This run uses the ASAP7 PDK with modified .lib files. The gates' delay, capacitance and power values were changed, so the results differ from those of the original ASAP7. The other PDK files (.lef, .gds, wire RC) are unchanged.

--- src/rtl/fifo_pkg.sv ---
// Shared sizing constants and operation encoding for the 16x4 FIFO controller.
package fifo_pkg;

  localparam int FIFO_DATA_W = 4;
  localparam int FIFO_ADDR_W = 4;
  localparam int FIFO_DEPTH  = 16;
  localparam int FIFO_CNT_W  = FIFO_ADDR_W + 1;

  // Accepted operation in a cycle, encoded as {write, read}
  typedef enum logic [1:0] {
    OP_NONE = 2'b00,
    OP_RD   = 2'b01,
    OP_WR   = 2'b10,
    OP_RW   = 2'b11
  } op_e;

endpackage

--- src/rtl/fifo_ctrl_16x4.sv ---
// FIFO controller for an external synchronous-read memory_16x4: pointers, occupancy,
// registered status/error flags and a two-cycle registered read return path.
module fifo_ctrl_16x4
  import fifo_pkg::*;
#(
  parameter int DATA_WIDTH = FIFO_DATA_W,
  parameter int ADDR_WIDTH = FIFO_ADDR_W,
  parameter int DEPTH      = FIFO_DEPTH
) (
  input  logic                  clk,
  input  logic                  rst,
  input  logic                  wr_req,
  input  logic [DATA_WIDTH-1:0] wr_data,
  input  logic                  rd_req,
  output logic [DATA_WIDTH-1:0] rd_data,
  output logic                  rd_valid,
  output logic                  full,
  output logic                  empty,
  output logic [ADDR_WIDTH:0]   count,
  output logic                  overflow,
  output logic                  underflow,
  output logic                  mem_wr_en,
  output logic [ADDR_WIDTH-1:0] mem_wr_addr,
  output logic [DATA_WIDTH-1:0] mem_wr_data,
  output logic                  mem_rd_en,
  output logic [ADDR_WIDTH-1:0] mem_rd_addr,
  input  logic [DATA_WIDTH-1:0] mem_rd_data
);

  localparam int CNT_W = ADDR_WIDTH + 1;

  logic [CNT_W-1:0] wr_ptr, rd_ptr, count_nxt;
  logic             wr_acc, rd_acc;
  op_e              op;
  // [0]: memory read issued last cycle, [1]: rd_data freshly loaded
  logic [1:0]       vld_pipe;

  assign wr_acc      = wr_req & ~full;
  assign rd_acc      = rd_req & ~empty;
  assign op          = op_e'({wr_acc, rd_acc});

  assign mem_wr_en   = wr_acc;
  assign mem_wr_addr = wr_ptr[ADDR_WIDTH-1:0];
  assign mem_wr_data = wr_data;
  assign mem_rd_en   = rd_acc;
  assign mem_rd_addr = rd_ptr[ADDR_WIDTH-1:0];
  assign rd_valid    = vld_pipe[1];

  always_comb begin
    count_nxt = count;
    unique case (op)
      OP_WR:   count_nxt = count + 1'b1;
      OP_RD:   count_nxt = count - 1'b1;
      default: count_nxt = count;
    endcase
  end

  // Flags are registered from the next count so they line up with count itself
  always_ff @(posedge clk or posedge rst) begin
    if (rst) begin
      wr_ptr    <= '0;
      rd_ptr    <= '0;
      count     <= '0;
      full      <= 1'b0;
      empty     <= 1'b1;
      overflow  <= 1'b0;
      underflow <= 1'b0;
      vld_pipe  <= '0;
      rd_data   <= '0;
    end else begin
      if (wr_acc) wr_ptr <= wr_ptr + 1'b1;
      if (rd_acc) rd_ptr <= rd_ptr + 1'b1;
      count     <= count_nxt;
      full      <= (count_nxt == CNT_W'(DEPTH));
      empty     <= (count_nxt == '0);
      overflow  <= overflow  | (wr_req & full);
      underflow <= underflow | (rd_req & empty);
      vld_pipe  <= {vld_pipe[0], rd_acc};
      if (vld_pipe[0]) rd_data <= mem_rd_data;
    end
  end

endmodule

--- config.mk ---
export PLATFORM = asap7
export DESIGN_NAME = fifo_ctrl_16x4
export DESIGN_NICKNAME = d
export VERILOG_FILES = /design/src/rtl/fifo_pkg.sv /design/src/rtl/fifo_ctrl_16x4.sv
export SDC_FILE = /design/constraint.sdc
export NUM_CORES = 1
export LEC_CHECK = 0
export BUFFER_PORTS_ARGS = -buffer_cell BUFx2_ASAP7_75t_R
export CORE_MARGIN = 0.75
export CORE_UTILIZATION = 40
export CORNER = WC
export CTS_CLUSTER_SIZE = 16
export DETAILED_ROUTE_END_ITERATION = 8
export GPL_ROUTABILITY_DRIVEN = 0
export GPL_TIMING_DRIVEN = 0
export PLACE_DENSITY_LB_ADDON = 0.25
export SETUP_SLACK_MARGIN = 5.0
export SYNTH_ARGS = -nofsm -noshare
export SYNTH_HDL_FRONTEND = slang
export SYNTH_SLANG_ARGS = --single-unit
export WC_NLDM_LIB_FILES = /design/modified/asap7sc7p5t_AO_RVT_SS_nldm_211120.lib /design/modified/asap7sc7p5t_INVBUF_RVT_SS_nldm_220122.lib /design/modified/asap7sc7p5t_OA_RVT_SS_nldm_211120.lib /design/modified/asap7sc7p5t_SIMPLE_RVT_SS_nldm_211120.lib /design/modified/asap7sc7p5t_SEQ_RVT_SS_nldm_220123.lib
--- constraint.sdc ---
# times in ps, capacitances in fF
create_clock -name clk -period 600 [get_ports clk]
set_clock_uncertainty 10 [all_clocks]
set_input_delay 120 -clock clk [delete_from_list [all_inputs] [get_ports clk]]
set_output_delay 120 -clock clk [all_outputs]
set_load 5 [all_outputs]
--- asap7_excerpts/config.mk ---
# From asap7/config.mk (excerpt)
# A value set with ?= is a default, which the design's own settings replace.
export DONT_USE_CELLS          = *x1p*_ASAP7* *xp*_ASAP7*
export DONT_USE_CELLS          += SDF* ICG*
export MIN_ROUTING_LAYER       ?= M2
export MIN_CLK_ROUTING_LAYER   ?= M4
export MAX_ROUTING_LAYER       ?= M7
--- asap7_excerpts/tech.lef ---
# From asap7/lef/asap7_tech_1x_201209.lef (excerpt)
LAYER M2
  TYPE ROUTING ;
  DIRECTION HORIZONTAL ;
  WIDTH 0.018 ;
  PITCH 0.045 0.036 ;
END M2
LAYER M3
  TYPE ROUTING ;
  DIRECTION VERTICAL ;
  PITCH 0.036 ;
  WIDTH 0.018 ;
END M3
LAYER M4
  TYPE ROUTING ;
  DIRECTION HORIZONTAL ;
  PITCH 0.048 ;
  WIDTH 0.024 ;
END M4
LAYER M5
  TYPE ROUTING ;
  DIRECTION VERTICAL ;
  PITCH 0.048 ;
  WIDTH 0.024 ;
END M5
LAYER M6
  TYPE ROUTING ;
  DIRECTION HORIZONTAL ;
  PITCH 0.064 ;
  WIDTH 0.032 ;
END M6
LAYER M7
  TYPE ROUTING ;
  DIRECTION VERTICAL ;
  PITCH 0.064 ;
  WIDTH 0.032 ;
  TYPE ROUTING ;
  DIRECTION VERTICAL ;
END M7
# From asap7/lef/asap7sc7p5t_28_R_1x_220121a.lef (excerpt)
SITE asap7sc7p5t
  CLASS CORE ;
  SIZE 0.054 BY 0.270 ;
END asap7sc7p5t
--- asap7_excerpts/setRC.tcl ---
# From asap7/setRC.tcl (excerpt)
# Resistance in kohm and capacitance in fF, per um of wire. Final timing uses extracted values instead.
set_layer_rc -layer M2 -resistance 4.62311E-02 -capacitance 1.84542E-01
set_layer_rc -layer M3 -resistance 3.63251E-02 -capacitance 1.53955E-01
set_layer_rc -layer M4 -resistance 2.03083E-02 -capacitance 1.89434E-01
set_layer_rc -layer M5 -resistance 1.93005E-02 -capacitance 1.71593E-01
set_layer_rc -layer M6 -resistance 1.18619E-02 -capacitance 1.76146E-01
set_layer_rc -layer M7 -resistance 1.25311E-02 -capacitance 1.47030E-01
set_wire_rc -signal -resistance 3.23151E-02 -capacitance 1.73323E-01
set_wire_rc -clock -resistance 5.13971E-02 -capacitance 1.44549E-01
--- asap7_excerpts/modified/cells.lib ---
/* Modified .lib (not the original ASAP7 values) */
/* An excerpt, not the whole library; the values are the modified ones that the flow read. It holds,
   for a selection of cell families, the type with the most instances after synthesis of the first
   run. It also covers part of the worst setup path after layout of the first run. Delay tables are
   given for some arcs of that path, cut to the rows and columns near its slews and loads. Of an
   arc's conditions, only those that set its delay on the path are kept. Further tables are
   examples, with their first few index points only. All files have the units and conditions of the
   first. Everything else is left out. */
/* /design/modified/asap7sc7p5t_AO_RVT_SS_nldm_211120.lib (modified) */
library (asap7sc7p5t_AO_RVT_SS_nldm_211120) {
  delay_model : table_lookup;
  capacitive_load_unit (1,ff);
  leakage_power_unit : "1pW";
  time_unit : "1ps";
  voltage_unit : "1V";
  nom_voltage : 0.63;
  lu_table_template (delay_template_7x7_x1) {
    variable_1 : input_net_transition;
    variable_2 : total_output_net_capacitance;
  }
  cell (AO21x1_ASAP7_75t_R) {
    area : 0.08748;
    leakage_power () {
      value : 2393.36;
    }
    pin (Y) {
      direction : output;
      function : "(A1 * A2) + (B)";
    }
    pin (A1) {
      direction : input;
      capacitance : 0.540231;
      rise_capacitance : 0.540231;
      fall_capacitance : 0.532413;
    }
    pin (A2) {
      direction : input;
      capacitance : 0.554665;
      rise_capacitance : 0.554415;
      fall_capacitance : 0.554665;
    }
    pin (B) {
      direction : input;
      capacitance : 0.555598;
      rise_capacitance : 0.551608;
      fall_capacitance : 0.555598;
    }
  }
  cell (AOI21x1_ASAP7_75t_R) {
    area : 0.11664;
    pin (Y) {
      direction : output;
      function : "(!A1 * !B) + (!A2 * !B)";
      timing () {
        related_pin : "B";
        timing_sense : negative_unate;
        timing_type : combinational;
        when : "(A1 * !A2)";
        cell_fall (delay_template_7x7_x1) {
          index_1 ("40, 80, 160, 320");
          index_2 ("0.72, 1.44");
          values ( \
            "22.2321, 27.0569", \
            "30.08, 37.0893", \
            "41.3023, 50.9711", \
            "57.4496, 70.4125" \
          );
        }
      }
    }
    pin (A1) {
      direction : input;
      capacitance : 1.08092;
      rise_capacitance : 1.07185;
      fall_capacitance : 1.08092;
    }
    pin (A2) {
      direction : input;
      capacitance : 0.92962;
      rise_capacitance : 0.92962;
      fall_capacitance : 0.927258;
    }
    pin (B) {
      direction : input;
      capacitance : 1.11967;
      rise_capacitance : 1.11967;
      fall_capacitance : 1.11745;
    }
  }
}
/* /design/modified/asap7sc7p5t_INVBUF_RVT_SS_nldm_220122.lib (modified) */
library (asap7sc7p5t_INVBUF_RVT_SS_nldm_211120) {
  lu_table_template (delay_template_7x7_x1) {
    variable_1 : input_net_transition;
    variable_2 : total_output_net_capacitance;
  }
  power_lut_template (power_template_7x7_x1) {
    variable_1 : input_transition_time;
    variable_2 : total_output_net_capacitance;
  }
  cell (BUFx2_ASAP7_75t_R) {
    area : 0.0729;
    leakage_power () {
      value : 1565.3;
    }
    pin (Y) {
      direction : output;
      function : "A";
      timing () {
        related_pin : "A";
        timing_sense : positive_unate;
        timing_type : combinational;
        cell_rise (delay_template_7x7_x1) {
          index_1 ("5, 10");
          index_2 ("1.44, 2.88, 5.76");
          values ( \
            "22.2105, 27.0314, 35.8225", \
            "23.9368, 28.7793, 37.48" \
          );
        }
      }
    }
    pin (A) {
      direction : input;
      capacitance : 0.64832;
      rise_capacitance : 0.64832;
      fall_capacitance : 0.64816;
    }
  }
  cell (INVx1_ASAP7_75t_R) {
    area : 0.04374;
    leakage_power () {
      value : 777.874;
    }
    pin (Y) {
      direction : output;
      function : "!A";
      internal_power () {
        related_pin : "A";
        rise_power (power_template_7x7_x1) {
          index_1 ("5, 10, 20");
          index_2 ("0.72, 1.44");
          values ( \
            "0.146694, 0.148959", \
            "0.142501, 0.145728", \
            "0.137696, 0.139927" \
          );
        }
      }
    }
    pin (A) {
      direction : input;
      capacitance : 0.601917;
      rise_capacitance : 0.601917;
      fall_capacitance : 0.601236;
    }
  }
  cell (INVx4_ASAP7_75t_R) {
    area : 0.08748;
    pin (Y) {
      direction : output;
      function : "!A";
      timing () {
        related_pin : "A";
        timing_sense : negative_unate;
        timing_type : combinational;
        cell_rise (delay_template_7x7_x1) {
          index_1 ("20, 40");
          index_2 ("2.88, 5.76");
          values ( \
            "16.4003, 22.0156", \
            "21.7123, 29.4461" \
          );
        }
      }
    }
    pin (A) {
      direction : input;
      capacitance : 2.25778;
      rise_capacitance : 2.25778;
      fall_capacitance : 2.25579;
    }
  }
}
/* /design/modified/asap7sc7p5t_OA_RVT_SS_nldm_211120.lib (modified) */
library (asap7sc7p5t_OA_RVT_SS_nldm_211120) {
  lu_table_template (delay_template_7x7_x1) {
    variable_1 : input_net_transition;
    variable_2 : total_output_net_capacitance;
  }
  cell (OA21x2_ASAP7_75t_R) {
    area : 0.10206;
    leakage_power () {
      value : 2845.08;
    }
    pin (Y) {
      direction : output;
      function : "(A1 * B) + (A2 * B)";
      timing () {
        related_pin : "A1";
        timing_sense : positive_unate;
        timing_type : combinational;
        cell_rise (delay_template_7x7_x1) {
          index_1 ("5, 10, 20");
          index_2 ("1.44, 2.88");
          values ( \
            "29.5934, 35.2795", \
            "31.0938, 36.7878", \
            "34.4771, 40.1439" \
          );
        }
      }
    }
    pin (A1) {
      direction : input;
      capacitance : 0.564306;
      rise_capacitance : 0.559164;
      fall_capacitance : 0.564306;
    }
    pin (A2) {
      direction : input;
      capacitance : 0.597216;
      rise_capacitance : 0.597216;
      fall_capacitance : 0.59636;
    }
    pin (B) {
      direction : input;
      capacitance : 0.584769;
      rise_capacitance : 0.584769;
      fall_capacitance : 0.578102;
    }
  }
}
/* /design/modified/asap7sc7p5t_SIMPLE_RVT_SS_nldm_211120.lib (modified) */
library (asap7sc7p5t_SIMPLE_RVT_SS_nldm_211120) {
  lu_table_template (delay_template_7x7_x1) {
    variable_1 : input_net_transition;
    variable_2 : total_output_net_capacitance;
  }
  power_lut_template (power_template_7x7_x1) {
    variable_1 : input_transition_time;
    variable_2 : total_output_net_capacitance;
  }
  cell (AND2x2_ASAP7_75t_R) {
    area : 0.08748;
    leakage_power () {
      value : 2461.72;
    }
    pin (Y) {
      direction : output;
      function : "(A * B)";
    }
    pin (A) {
      direction : input;
      capacitance : 0.56832;
      rise_capacitance : 0.56832;
      fall_capacitance : 0.555186;
    }
    pin (B) {
      direction : input;
      capacitance : 0.622793;
      rise_capacitance : 0.622158;
      fall_capacitance : 0.622793;
    }
  }
  cell (AND2x4_ASAP7_75t_R) {
    area : 0.1458;
    pin (Y) {
      direction : output;
      function : "(A * B)";
      timing () {
        related_pin : "B";
        timing_sense : positive_unate;
        timing_type : combinational;
        cell_fall (delay_template_7x7_x1) {
          index_1 ("10, 20, 40");
          index_2 ("2.88, 5.76");
          values ( \
            "23.0559, 26.7655", \
            "25.9355, 29.6331", \
            "31.5962, 35.1956" \
          );
        }
      }
    }
    pin (A) {
      direction : input;
      capacitance : 1.21007;
      rise_capacitance : 1.21007;
      fall_capacitance : 1.18525;
    }
    pin (B) {
      direction : input;
      capacitance : 1.16189;
      rise_capacitance : 1.1612;
      fall_capacitance : 1.16189;
    }
  }
  cell (FAx1_ASAP7_75t_R) {
    area : 0.20412;
    leakage_power () {
      value : 3104;
    }
    pin (CON) {
      direction : output;
      function : "(!A * !B) + (!A * !CI) + (!B * !CI)";
      timing () {
        related_pin : "CI";
        timing_sense : negative_unate;
        timing_type : combinational;
        when : "(!A * B)";
        cell_rise (delay_template_7x7_x1) {
          index_1 ("10, 20");
          index_2 ("2.88, 5.76, 11.52");
          values ( \
            "53.3724, 87.7325, 156.034", \
            "55.9793, 90.3002, 158.611" \
          );
        }
      }
    }
    pin (SN) {
      direction : output;
      function : "(A * B * !CI) + (A * !B * CI) + (!A * B * CI) + (!A * !B * !CI)";
    }
    pin (A) {
      direction : input;
      capacitance : 2.15222;
      rise_capacitance : 2.15222;
      fall_capacitance : 2.14799;
    }
    pin (B) {
      direction : input;
      capacitance : 2.35491;
      rise_capacitance : 2.3536;
      fall_capacitance : 2.35491;
    }
    pin (CI) {
      direction : input;
      capacitance : 1.78701;
      rise_capacitance : 1.78112;
      fall_capacitance : 1.78701;
    }
  }
  cell (NAND2x1_ASAP7_75t_R) {
    area : 0.08748;
    leakage_power () {
      value : 836.318;
    }
    pin (Y) {
      direction : output;
      function : "(!A) + (!B)";
    }
    pin (A) {
      direction : input;
      capacitance : 1.11913;
      rise_capacitance : 1.11913;
      fall_capacitance : 1.07983;
    }
    pin (B) {
      direction : input;
      capacitance : 1.11858;
      rise_capacitance : 1.11847;
      fall_capacitance : 1.11858;
    }
  }
  cell (NAND2x2_ASAP7_75t_R) {
    area : 0.1458;
    pin (Y) {
      direction : output;
      function : "(!A) + (!B)";
      timing () {
        related_pin : "A";
        timing_sense : negative_unate;
        timing_type : combinational;
        cell_rise (delay_template_7x7_x1) {
          index_1 ("40, 80");
          index_2 ("2.88, 5.76");
          values ( \
            "41.5096, 53.8065", \
            "56.0055, 71.8467" \
          );
        }
      }
    }
    pin (A) {
      direction : input;
      capacitance : 2.16738;
      rise_capacitance : 2.16738;
      fall_capacitance : 2.0937;
    }
    pin (B) {
      direction : input;
      capacitance : 2.31225;
      rise_capacitance : 2.31225;
      fall_capacitance : 2.30945;
    }
  }
  cell (NOR2x1_ASAP7_75t_R) {
    area : 0.08748;
    leakage_power () {
      value : 1920.59;
    }
    pin (Y) {
      direction : output;
      function : "(!A * !B)";
      timing () {
        related_pin : "A";
        timing_sense : negative_unate;
        timing_type : combinational;
        cell_rise (delay_template_7x7_x1) {
          index_1 ("5, 10");
          index_2 ("0.72, 1.44");
          values ( \
            "16.1759, 21.57", \
            "18.0691, 23.5032" \
          );
        }
      }
    }
    pin (A) {
      direction : input;
      capacitance : 0.959009;
      rise_capacitance : 0.931354;
      fall_capacitance : 0.959009;
    }
    pin (B) {
      direction : input;
      capacitance : 0.974767;
      rise_capacitance : 0.974767;
      fall_capacitance : 0.97301;
    }
  }
  cell (OR3x1_ASAP7_75t_R) {
    area : 0.08748;
    leakage_power () {
      value : 1490.16;
    }
    pin (Y) {
      direction : output;
      function : "(A) + (B) + (C)";
      timing () {
        related_pin : "A";
        timing_sense : positive_unate;
        timing_type : combinational;
        cell_rise (delay_template_7x7_x1) {
          index_1 ("5, 10");
          index_2 ("0.72, 1.44, 2.88");
          values ( \
            "14.4381, 18.0958, 25.1047", \
            "15.747, 19.4227, 26.4646" \
          );
        }
      }
    }
    pin (A) {
      direction : input;
      capacitance : 0.571146;
      rise_capacitance : 0.571146;
      fall_capacitance : 0.570377;
    }
    pin (B) {
      direction : input;
      capacitance : 0.531339;
      rise_capacitance : 0.524481;
      fall_capacitance : 0.531339;
    }
    pin (C) {
      direction : input;
      capacitance : 0.531881;
      rise_capacitance : 0.52259;
      fall_capacitance : 0.531881;
    }
  }
  cell (TIEHIx1_ASAP7_75t_R) {
    area : 0.04374;
    leakage_power () {
      value : 1.08338;
    }
    pin (H) {
      direction : output;
      function : "1";
    }
  }
  cell (XNOR2x1_ASAP7_75t_R) {
    area : 0.17496;
    pin (Y) {
      direction : output;
      function : "(A * B) + (!A * !B)";
      timing () {
        related_pin : "B";
        timing_sense : positive_unate;
        timing_type : combinational;
        when : "A";
        cell_fall (delay_template_7x7_x1) {
          index_1 ("20, 40");
          index_2 ("2.88, 5.76");
          values ( \
            "34.5186, 45.2452", \
            "40.0245, 50.776" \
          );
        }
      }
    }
    pin (A) {
      direction : input;
      capacitance : 1.86675;
      rise_capacitance : 1.85074;
      fall_capacitance : 1.86675;
    }
    pin (B) {
      direction : input;
      capacitance : 1.87857;
      rise_capacitance : 1.87085;
      fall_capacitance : 1.87857;
    }
  }
  cell (XNOR2x2_ASAP7_75t_R) {
    area : 0.16038;
    leakage_power () {
      value : 5411.93;
    }
    pin (Y) {
      direction : output;
      function : "(A * B) + (!A * !B)";
      internal_power () {
        related_pin : "B";
        when : "!A";
        rise_power (power_template_7x7_x1) {
          index_1 ("5, 10, 20");
          index_2 ("1.44, 2.88");
          values ( \
            "0.751493, 0.762215", \
            "0.744617, 0.755113", \
            "0.737833, 0.74839" \
          );
        }
      }
    }
    pin (A) {
      direction : input;
      capacitance : 1.20894;
      rise_capacitance : 1.20785;
      fall_capacitance : 1.20894;
    }
    pin (B) {
      direction : input;
      capacitance : 1.15078;
      rise_capacitance : 1.15078;
      fall_capacitance : 1.03669;
    }
  }
}
/* /design/modified/asap7sc7p5t_SEQ_RVT_SS_nldm_220123.lib (modified) */
library (asap7sc7p5t_SEQ_RVT_SS_nldm_220123) {
  lu_table_template (delay_template_7x7) {
    variable_1 : input_net_transition;
    variable_2 : total_output_net_capacitance;
  }
  power_lut_template (passive_power_template_7x1) {
    variable_1 : input_transition_time;
  }
  cell (DFFASRHQNx1_ASAP7_75t_R) {
    area : 0.37908;
    leakage_power () {
      value : 4164.57;
    }
    pin (QN) {
      direction : output;
      function : "IQN";
      timing () {
        related_pin : "CLK";
        timing_sense : non_unate;
        timing_type : rising_edge;
        cell_fall (delay_template_7x7) {
          index_1 ("40, 80");
          index_2 ("2.88, 5.76, 11.52");
          values ( \
            "81.4429, 95.8146, 118.716", \
            "89.18, 103.566, 126.472" \
          );
        }
      }
    }
    pin (CLK) {
      direction : input;
      capacitance : 0.420963;
      rise_capacitance : 0.420963;
      fall_capacitance : 0.420394;
      internal_power () {
        when : "(!D * !RESETN * !SETN * !QN)";
        rise_power (passive_power_template_7x1) {
          index_1 ("5, 10");
          values ( \
            "0.326893, 0.324472" \
          );
        }
      }
    }
    pin (D) {
      direction : input;
      capacitance : 0.511977;
      rise_capacitance : 0.511977;
      fall_capacitance : 0.506042;
    }
    pin (RESETN) {
      direction : input;
      capacitance : 0.682904;
      rise_capacitance : 0.682904;
      fall_capacitance : 0.680034;
    }
    pin (SETN) {
      direction : input;
      capacitance : 0.995618;
      rise_capacitance : 0.995618;
      fall_capacitance : 0.995123;
    }
    ff (IQN,IQNN) {
      clear : "!SETN";
      clocked_on : "CLK";
      next_state : "!D";
      preset : "!RESETN";
    }
  }
}
Results with the modified .lib:
After elaboration in Yosys (flattened, before gate mapping)
Index checks and enable logic that the tools add are counted.
{"block": "word_totals", "ff_bits": 25, "input_bits": 12}
{"block": "classes", "addsub": 4, "eq_ne": 3, "n_mux": 1, "n_bitwise": 8, "reduce_logical": 1}
{"op": "$add 5x1->5 const B", "count": 3}
{"op": "$pmux 5 s2", "count": 1}
{"op": "$eq 5x5->1 const B", "count": 1}
{"op": "$logic_not 5->1", "count": 1}
{"op": "$sub 5x1->5 const B", "count": 1}
{"op": "$and 1x1->1", "count": 4}
{"op": "$eq 2x1->1 const B", "count": 1}
{"op": "$eq 2x2->1 const B", "count": 1}
{"op": "$not 1->1", "count": 2}
{"op": "$or 1x1->1", "count": 2}

Longest topological paths before layout
Gate-level depths: netlist of the first run.
{"block": "depth", "word_depth": 5, "mapped_depth": 10, "ltp_nobuf": 10}

Worst setup path before layout of the first run
Ideal clock, no wire load.
{"block": "synth_path", "path_kind": "input to register", "startpoint": "input port rd_req", "endpoint": "register full", "arrival_ps": 468.8, "required_time_ps": 565.7, "setup_slack_ps": 96.8, "path_stages": 10, "cell_sequence": "NAND2x2 INVx4 AND2x4 FAx1 AOI21x1 AND4x1 AO21x1 XNOR2x1 INVx4 AND4x2"}
{"block": "synth_between", "elab_chain_len": 4, "elab_cells_between_ends": 5, "cone_classes": "3 x eq/ne; 1 x mux; 1 x bitwise"}
{"item": "start, declared", "line_no": "fifo_ctrl_16x4.sv:14", "text": "input logic rd_req,"}
{"item": "$and 1x1->1 *", "line_no": "fifo_ctrl_16x4.sv:39", "text": "assign rd_acc = rd_req & ~empty;"}
{"item": "net mem_rd_en", "line_no": "fifo_ctrl_16x4.sv:25", "text": "output logic mem_rd_en,"}
{"item": "$eq 2x1->1 or $eq 2x2->1 (tied branches)", "line_no": "fifo_ctrl_16x4.sv:51", "text": "unique case (op)"}
{"item": "$pmux 5 s2 *", "line_no": "fifo_ctrl_16x4.sv:51"}
{"item": "net count_nxt[4]", "line_no": "fifo_ctrl_16x4.sv:32", "text": "logic [CNT_W-1:0] wr_ptr, rd_ptr, count_nxt;"}
{"item": "$eq 5x5->1 *", "line_no": "fifo_ctrl_16x4.sv:74", "text": "full <= (count_nxt == CNT_W'(DEPTH));"}
{"item": "end signal, assigned", "line_no": "fifo_ctrl_16x4.sv:74"}
{"item": "end, declared", "line_no": "fifo_ctrl_16x4.sv:17", "text": "output logic full,"}
Mark *: on every way through the listed nets, which the timed path passes. The rest lies on a longest branch.
A chain may end at the register's enable or synchronous reset.

Worst setup path after layout of the first run
{"block": "layout_path", "startpoint": "register empty", "endpoint": "register full"}
{"block": "layout_between", "elab_chain_len": 5, "elab_cells_between_ends": 6, "cone_classes": "3 x eq/ne; 1 x mux; 2 x bitwise"}
{"item": "start, declared", "line_no": "fifo_ctrl_16x4.sv:18", "text": "output logic empty,"}
{"item": "start signal, assigned", "line_no": "fifo_ctrl_16x4.sv:75", "text": "empty <= (count_nxt == '0);"}
{"item": "$not 1->1 *", "line_no": "fifo_ctrl_16x4.sv:39"}
{"item": "$and 1x1->1 *", "line_no": "fifo_ctrl_16x4.sv:39"}
{"item": "$eq 2x1->1 or $eq 2x2->1 (tied branches)", "line_no": "fifo_ctrl_16x4.sv:51"}
{"item": "$pmux 5 s2 *", "line_no": "fifo_ctrl_16x4.sv:51"}
{"item": "net count_nxt[4]", "line_no": "fifo_ctrl_16x4.sv:32"}
{"item": "$eq 5x5->1 *", "line_no": "fifo_ctrl_16x4.sv:74"}
Marked as above.

The excerpt's cells in the synthesized netlist of the first run
{"cell_type": "INVx1", "count": 24, "area_um2": 1.050}
{"cell_type": "DFFASRHQNx1", "count": 23, "area_um2": 8.719}
{"cell_type": "XNOR2x2", "count": 8, "area_um2": 1.283}
{"cell_type": "AND2x2", "count": 7, "area_um2": 0.612}
{"cell_type": "AO21x1", "count": 7, "area_um2": 0.612}
{"cell_type": "BUFx2", "count": 4, "area_um2": 0.292}
{"cell_type": "OA21x2", "count": 3, "area_um2": 0.306}
{"cell_type": "NAND2x1", "count": 3, "area_um2": 0.262}
{"cell_type": "NOR2x1", "count": 3, "area_um2": 0.262}
{"cell_type": "NAND2x2", "count": 2, "area_um2": 0.292}
{"cell_type": "INVx4", "count": 2, "area_um2": 0.175}
{"cell_type": "OR3x1", "count": 2, "area_um2": 0.175}
{"cell_type": "FAx1", "count": 1, "area_um2": 0.204}
{"cell_type": "XNOR2x1", "count": 1, "area_um2": 0.175}
{"cell_type": "AND2x4", "count": 1, "area_um2": 0.146}
{"cell_type": "AOI21x1", "count": 1, "area_um2": 0.117}
{"cell_type": "TIEHIx1", "count": 1, "area_um2": 0.044}
{"cell_type": "types not in the excerpt (7)", "count": 15, "area_um2": 1.575}
{"cell_type": "all cells", "count": 108, "area_um2": 16.300}

Cell delays on the worst setup path of the routed design of the first run
Extracted parasitics: loads include the wires, and delays are computed at the effective capacitance, not at the whole load.
{"block": "layout_path_start", "path_kind": "register to register", "launch_clk_at_ps": 64.4}
{"cell_type": "DFFASRHQNx1", "pins": "CLK to QN", "edge_in_out": "rise to fall", "input_wire_delay_ps": 0.0, "input_transition_ps": 51.5, "output_load_fF": 4.04, "cell_delay_ps": 89.3}
{"cell_type": "NAND2x2", "pins": "A to Y", "edge_in_out": "fall to rise", "input_wire_delay_ps": 0.3, "input_transition_ps": 51.5, "output_load_fF": 4.16, "cell_delay_ps": 51.5}
{"cell_type": "INVx4", "pins": "A to Y", "edge_in_out": "rise to fall", "input_wire_delay_ps": 0.3, "input_transition_ps": 60.6, "output_load_fF": 6.69, "cell_delay_ps": 32.5}
{"cell_type": "AND2x4", "pins": "B to Y", "edge_in_out": "fall to fall", "input_wire_delay_ps": 0.6, "input_transition_ps": 36.1, "output_load_fF": 3.29, "cell_delay_ps": 30.9}
{"cell_type": "FAx1", "pins": "CI to CON", "edge_in_out": "fall to rise", "input_wire_delay_ps": 0.3, "input_transition_ps": 13.8, "output_load_fF": 3.21, "cell_delay_ps": 58.2}
{"cell_type": "AOI21x1", "pins": "B to Y", "edge_in_out": "rise to fall", "input_wire_delay_ps": 0.3, "input_transition_ps": 116.9, "output_load_fF": 1.43, "cell_delay_ps": 43.4}
{"cell_type": "AND4x1", "pins": "D to Y", "edge_in_out": "fall to fall", "input_wire_delay_ps": 0.1, "input_transition_ps": 46.8, "output_load_fF": 0.66, "cell_delay_ps": 29.4}
{"cell_type": "AO21x1", "pins": "B to Y", "edge_in_out": "fall to fall", "input_wire_delay_ps": 0.1, "input_transition_ps": 10.3, "output_load_fF": 2.06, "cell_delay_ps": 47.1}
{"cell_type": "XNOR2x1", "pins": "B to Y", "edge_in_out": "fall to fall", "input_wire_delay_ps": 0.2, "input_transition_ps": 33.4, "output_load_fF": 3.31, "cell_delay_ps": 39.7}
{"cell_type": "INVx4", "pins": "A to Y", "edge_in_out": "fall to rise", "input_wire_delay_ps": 0.3, "input_transition_ps": 35.5, "output_load_fF": 1.51, "cell_delay_ps": 17.0}
{"cell_type": "AND4x2", "pins": "A to Y", "edge_in_out": "rise to rise", "input_wire_delay_ps": 0.1, "input_transition_ps": 18.4, "output_load_fF": 0.63, "cell_delay_ps": 37.6}
{"block": "layout_capture", "arrival_ps": 543.4, "required_time_ps": 640.9, "setup_slack_ps": 97.5}

Results with the modified .lib:
==> metrics.cfg, run 1 <==
[finish]
fillers=223
diodes=0
drive_gt1_share_pct=41.2
multi_input_area_sq_um=5.92
seq_area_sq_um=8.72
area_delta_synth_final_pct=32.4
fin_nets=184

[sta]
worstMarginPinSlew_ps=117
setup_viol=0
post-route-period-util_pct=83.8
finalSetupTns_ps=0
slew_violations=0
period_minus_slack_ps=503
max_slew_margin_pct=63.5
finalHoldViolCount=0
fmax_mhz=1990
rsz0062_at_grt=no

[worst_setup_path]
timing.critical_path.to_type=flop
critPathMaxStageDelay_ps=89
critical_path_buf_inv_count=2
worstReg2RegStart=empty
worstSetupPathType=flop to flop
endpoint=full
cpMaxStageDelayCell=DFFASRHQNx1
cp-start-kind=flop
crit_chain=NAND2x2 -> INVx4 -> AND2x4 -> FAx1 -> AOI21x1 -> AND4x1 -> AO21x1 -> XNOR2x1 -> INVx4 -> AND4x2
critical_path_cell_count=10
cp_common_cell=INVx4
critical_path.top_delay_family=simple AND/OR/NAND/NOR gates
path_max_fanout=7
r2r_setup_slack_ps=97
cp_data_required_time_ps=641
r2r_cells=10
worstSetupStartpoint=empty
cp.arrival_ps=543
r2r_end=full

[grt]
grt_max_degree=17
grt_first_pass_wirelength_um=464
grt_usage_pct=5.89
grt_pass1_vias=1122
gr-total-overflow=0

[logic_synthesis]
synth_top_area_share_pct=53.5
synth.most_common_cell=INVx1
synth_cells=108
syn_area_sq_um=16.3
yosys-top-cells-area=DFFASRHQNx1 (53%), XNOR2x2 (7.9%), INVx1 (6.4%), AND2x2 (3.8%), AO21x1 (3.8%)
async_flop_share_pct=100
synth_largest_area_cell=DFFASRHQNx1
synthFlopType=DFFASRHQNx1
yosysSeqAreaShare_pct=53.5
synth-seq-cells=23
synth_area_per_cell_sq_um=0.151
ys_warn_count=1
ys_types=24
ys_top_cells_by_count=INVx1 (24), DFFASRHQNx1 (23), XNOR2x2 (8)

[drt]
wl_per_cell_um=1.27
drc=0
drt_first_pass_iters=2
drt-initial-drc-count=23
avgViaCountPerCell=5.11
ant_nets=0
num_vias=1103
routed_wirelength_um=274

[clocking]
hold_buffers=0
tritoncts=built
cts_resized=0
clockBufferDepth=2
cts_buffers=3
htreeDepth=1
root_buffer=BUFx2
cts_setup_buffers=0
clkSinkCount=23
clk_latency_ps=65
clk_pin_slew_worst_paths_ps=52

[power_and_ir_drop]
vdd_drop_max_mv=3.01
power.leakage_nw=198
power_density_mw_per_mm2=11700
power_mw=0.253

[hold_path]
min_path_type=input port to asynchronous set/reset pin

[placement]
dpl.hpwl_um=230
io_buffers=35

[die]
die_w_um=7.88
die_y_um=7.88
io-pin-count=40
num_rows=23
die_area_sq_um=62.1
core_area_sq_um=39.6
start_util_pct=41.2

[outcome]
status=completed

[run]
maxCapViolCount=0

## routing by layer
metal / track usage (%) / wire [um] / up-vias / part of all wire, %
M1: - / - / 421 / -
M2: 11.3 / 89 / 599 / 32
M3: 12.7 / 135 / 59 / 49
M4: 2.45 / 28 / 24 / 10
M5: 2.36 / 19 / 0 / 6.9
M6: 0 / 0 / 0 / 0
M7: 0 / 0 / - / 0
## metrics by stage
step / cell area, sq um / std cells / worst slack [ps] / utilization, % / hold WS (ps)
final: 21.6 / 216 / 97.5 / 54.5 / 63.2
after CTS: 21.6 / 216 / 101 / 54.5 / 61.5
after floorplan: 17.3 / 130 / 96.8 / - / 71.6
after global placement: 21.2 / 211 / 44.4 / 53.5 / 74.0
after detailed placement: 21.3 / 212 / 42.7 / 53.9 / 77.0
after global routing: 21.6 / 216 / 82.0 / 54.5 / 59.5
## cell type report
type / count / share of cell area [%]
inverters: 27 / 6.22
well taps: 46 / 6.22
clock buffers: 3 / 1.01
plain buffers: 4 / 1.35
tie cells: 23 / 4.66
multi-input cells: 53 / 27.4
flip-flops and latches: 23 / 40.4
clock inverters: 1 / 0.203
repair buffers: 36 / 12.5
## cell families after synthesis
group / Yosys count / synth area share, %
xor+xnor: 9 / 8.94
flops: 23 / 53.5
other cells: 1 / 0.268
buf+inv: 31 / 9.93
fa+ha+maj: 1 / 1.25
compound gates: 14 / 8.50
simple gates: 29 / 17.6
## registers in the layout, summed over array words and instances (netlist names)
signal     count
vld_pipe       2
full           1
underflow      1
rd_ptr         4
count          5
overflow       1
wr_ptr         4
rd_data        4
empty          1
## how the worst min path moves through the flow
stage	startpoint	endpoint	slack (ps)	depth (start not counted)
2_1_floorplan	rd_ptr[1]	rd_ptr[1]	72	2
3_3_place_gp	rd_ptr[1]	rd_ptr[1]	74	2
3_5_place_dp	rd_ptr[1]	rd_ptr[1]	77	2
4_1_cts	rst	count[3]	62	2
5_1_grt	rst	count[3]	60	2
6_report	rst	count[3]	63	2
## layout by cell type (no fill, tap or decap), types with 2 or more instances in the layout
master       synthesis  final
AND2x2               7      7
AND3x1               5      5
AND4x1               4      4
AO21x1               7      7
BUFx2                4     42
DFFASRHQNx1         23     23
INVx1               24     24
INVx4                2      2
NAND2x1              3      3
NAND2x2              2      2
NOR2x1               3      3
OA21x2               3      3
OAI21x1              2      2
OR3x1                2      2
TIEHIx1              1     23
XNOR2x2              8      8
## power breakdown
part	total [mW]	switching, mW	internal (mW)	leakage (nW)
sequential	0.100	0.0129	0.0872	58.0
clock	0.0152	0.0100	0.00520	2.74
combinational	0.138	0.0684	0.0692	137
total	0.253	0.0913	0.162	198
Note: power is estimated with default switching activity, not from simulation.
==> inputs of run 2 (changes only) <==
Settings changed: ABC_AREA from default to 1.
Clock period 600 ps to 450 ps, I/O delays scaled along.
Results with the modified .lib:
==> metrics.cfg, run 2 <==
[finish]
drive_gt1_share_pct=44.3
area_delta_synth_final_pct=32.8
fin_nets=197
final_cell_mix=BUFx2 (43), INVx1 (28), DFFASRHQNx1 (23), TIEHIx1 (23), XOR2x2 (13)
max_flop_register=count
finalCoreUtilization_pct=54.0
largest_reg_flops=5
layout_commonest_cell=BUFx2
diodes=0

[worst_setup_path]
endpoint=full
worstReg2RegStart=full
r2r_end=full
worstSetupPathType=flop to flop
r2r_setup_slack_ps=28
worstSetupStartpoint=full
cp_data_required_time_ps=494
cp.arrival_ps=466
crit_chain=AND2x6 -> INVx2 -> AND2x4 -> FAx1 -> INVx1 -> AND5x1 -> NOR2x1 -> XOR2x2 -> AND3x2
cpMaxStageDelayCell=DFFASRHQNx1
r2r_cells=9
timing.critical_path.to_type=flop
path_max_fanout=9
cp-start-kind=flop
critPathMaxStageDelay_ps=82

[sta]
finalSetupTns_ps=0
post-route-period-util_pct=93.7
fmax_mhz=2370
max_slew_margin_pct=72.2
rsz0062_at_grt=no
setup_viol=0
worstMarginPinSlew_ps=88.9
period_minus_slack_ps=422
slew_violations=0
hold_slack_ps=47.2
finalHoldViolCount=0

[clocking]
clockBufferDepth=2
root_buffer=BUFx2
clkSinkCount=23
htreeDepth=1
clk_pin_slew_worst_paths_ps=57
cts_resized=0
cts_buffers=3
cts_setup_buffers=0
hold_buffers=0
clk_latency_ps=67
tritoncts=built

[placement]
io_buffers=35
dpl.hpwl_um=239

[drt]
wl_per_cell_um=1.21
drt-initial-drc-count=1
drt_first_pass_iters=2
num_vias=1147
ant_nets=0
drc=0
avgViaCountPerCell=4.97
routed_wirelength_um=280

[grt]
grt_pass1_vias=1167
globalRoutem2Util_pct=11.8
gr-total-overflow=0
grt_first_pass_wirelength_um=487
grt.busiest_layer=M2
use_m4_pct=2.33
grt_usage_pct=5.70
grt_max_degree=15
use_m3_pct=11.3

[power_and_ir_drop]
swShare_pct=34.6
p_sw_mw=0.126
power_frac_seq_pct=34.8
intPower_mw=0.237
vdd_drop_max_mv=2.48
power.leakage_nw=218
p_comb_share_pct=58.9
power_density_mw_per_mm2=15900
clock_power_share_pct=6.3

[logic_synthesis]
synth_cells=118
ys_top_cells_by_count=INVx1 (28), DFFASRHQNx1 (23), XOR2x2 (13)
ys_warn_count=1
synth.most_common_cell=INVx1
async_flop_share_pct=100
synth_top_area_share_pct=50.7
synth_area_per_cell_sq_um=0.146
synth-seq-cells=23
synth_largest_area_cell=DFFASRHQNx1
syn_area_sq_um=17.2
yosysSeqAreaShare_pct=50.7
yosys-top-cells-area=DFFASRHQNx1 (51%), XOR2x2 (12%), INVx1 (7.1%), AND2x2 (5.6%), OAI21x1 (4.1%)
synthFlopType=DFFASRHQNx1
ys_types=22

[run]
maxCapViolCount=0

[die]
start_util_pct=40.6
die_area_sq_um=64.9
num_rows=24
io-pin-count=40
die_w_um=8.06
core_area_sq_um=42.3
die_y_um=8.06

[hold_path]
min_path_type=input port to flop

[outcome]
status=completed

==> run 2: cell families (layout without fill, tap and decap cells) <==
kind of cell,count (synthesis),after routing,share of synthesized area [%]
flops,23,23,50.7
simple gates,30,30,17.0
fa+ha+maj,1,1,1.19
buf+inv,36,79,10.3
xor+xnor,13,13,12.1
other cells,1,23,0.254
compound gates,14,14,8.39
==> run 2: per-layer routing <==
metal / wire [um] / vias up
M6: 0 / 0
M7: 0 / -
M2: 105 / 613
M5: 11 / 0
M3: 136 / 65
M1: - / 449
M4: 26 / 20
==> run 2: per-stage QoR <==
step | area [sq um] | setup WS, ps | power [mW] | cells
finish | 22.8 | 28.4 | 0.363 | 231
global placement | 22.1 | -18.5 | 0.339 | 223
CTS | 22.8 | 14.2 | 0.364 | 230
global route | 22.8 | 11.3 | 0.374 | 231
detailed placement | 22.5 | -23.6 | 0.342 | 226
floorplan | 18.2 | 7.42 | 0.305 | 140
==> run 2: final cells by class <==
type                            count  area [sq um]
Buffer                              4         0.292
Clock buffer                        3         0.219
Clock inverter                      1        0.0875
Fill cell                         245          19.5
Inverter                           32          1.49
Multi-Input combinational cell     58          6.66
Sequential cell                    23          8.72
Tap cell                           48          1.40
Tie cell                           23          1.01
Timing Repair Buffer               39          2.97
==> run 2: worst min path at each step <==
stage / start / end / slack [ps] / cells after the start
6_report: rd_req / vld_pipe[0] / 47 / 2
5_1_grt: rd_req / vld_pipe[0] / 42 / 2
4_1_cts: rd_req / vld_pipe[0] / 45 / 2
3_5_place_dp: count[4] / count[4] / 75 / 1
3_3_place_gp: count[4] / count[4] / 74 / 1
2_1_floorplan: vld_pipe[0] / vld_pipe[1] / 71 / 1
==> run 2: critical path, delay by kind of cell (launching register included) <==
kind	cells	cell delay, ps
XOR/XNOR	1	50
adder cells (fa/ha/maj)	1	36
buffers and inverters	2	43
flip-flops	1	82
AND/OR/NAND/NOR	5	186
==> run 2: power by group through the flow <==
stage          combinational [mW]  sequential [mW]  clock [mW]
6_report                    0.214            0.126      0.0229
5_1_grt                     0.222            0.127      0.0250
4_1_cts                     0.214            0.126      0.0235
3_5_place_dp                0.213            0.129           0
3_3_place_gp                0.210            0.129           0
2_1_floorplan               0.178            0.128           0
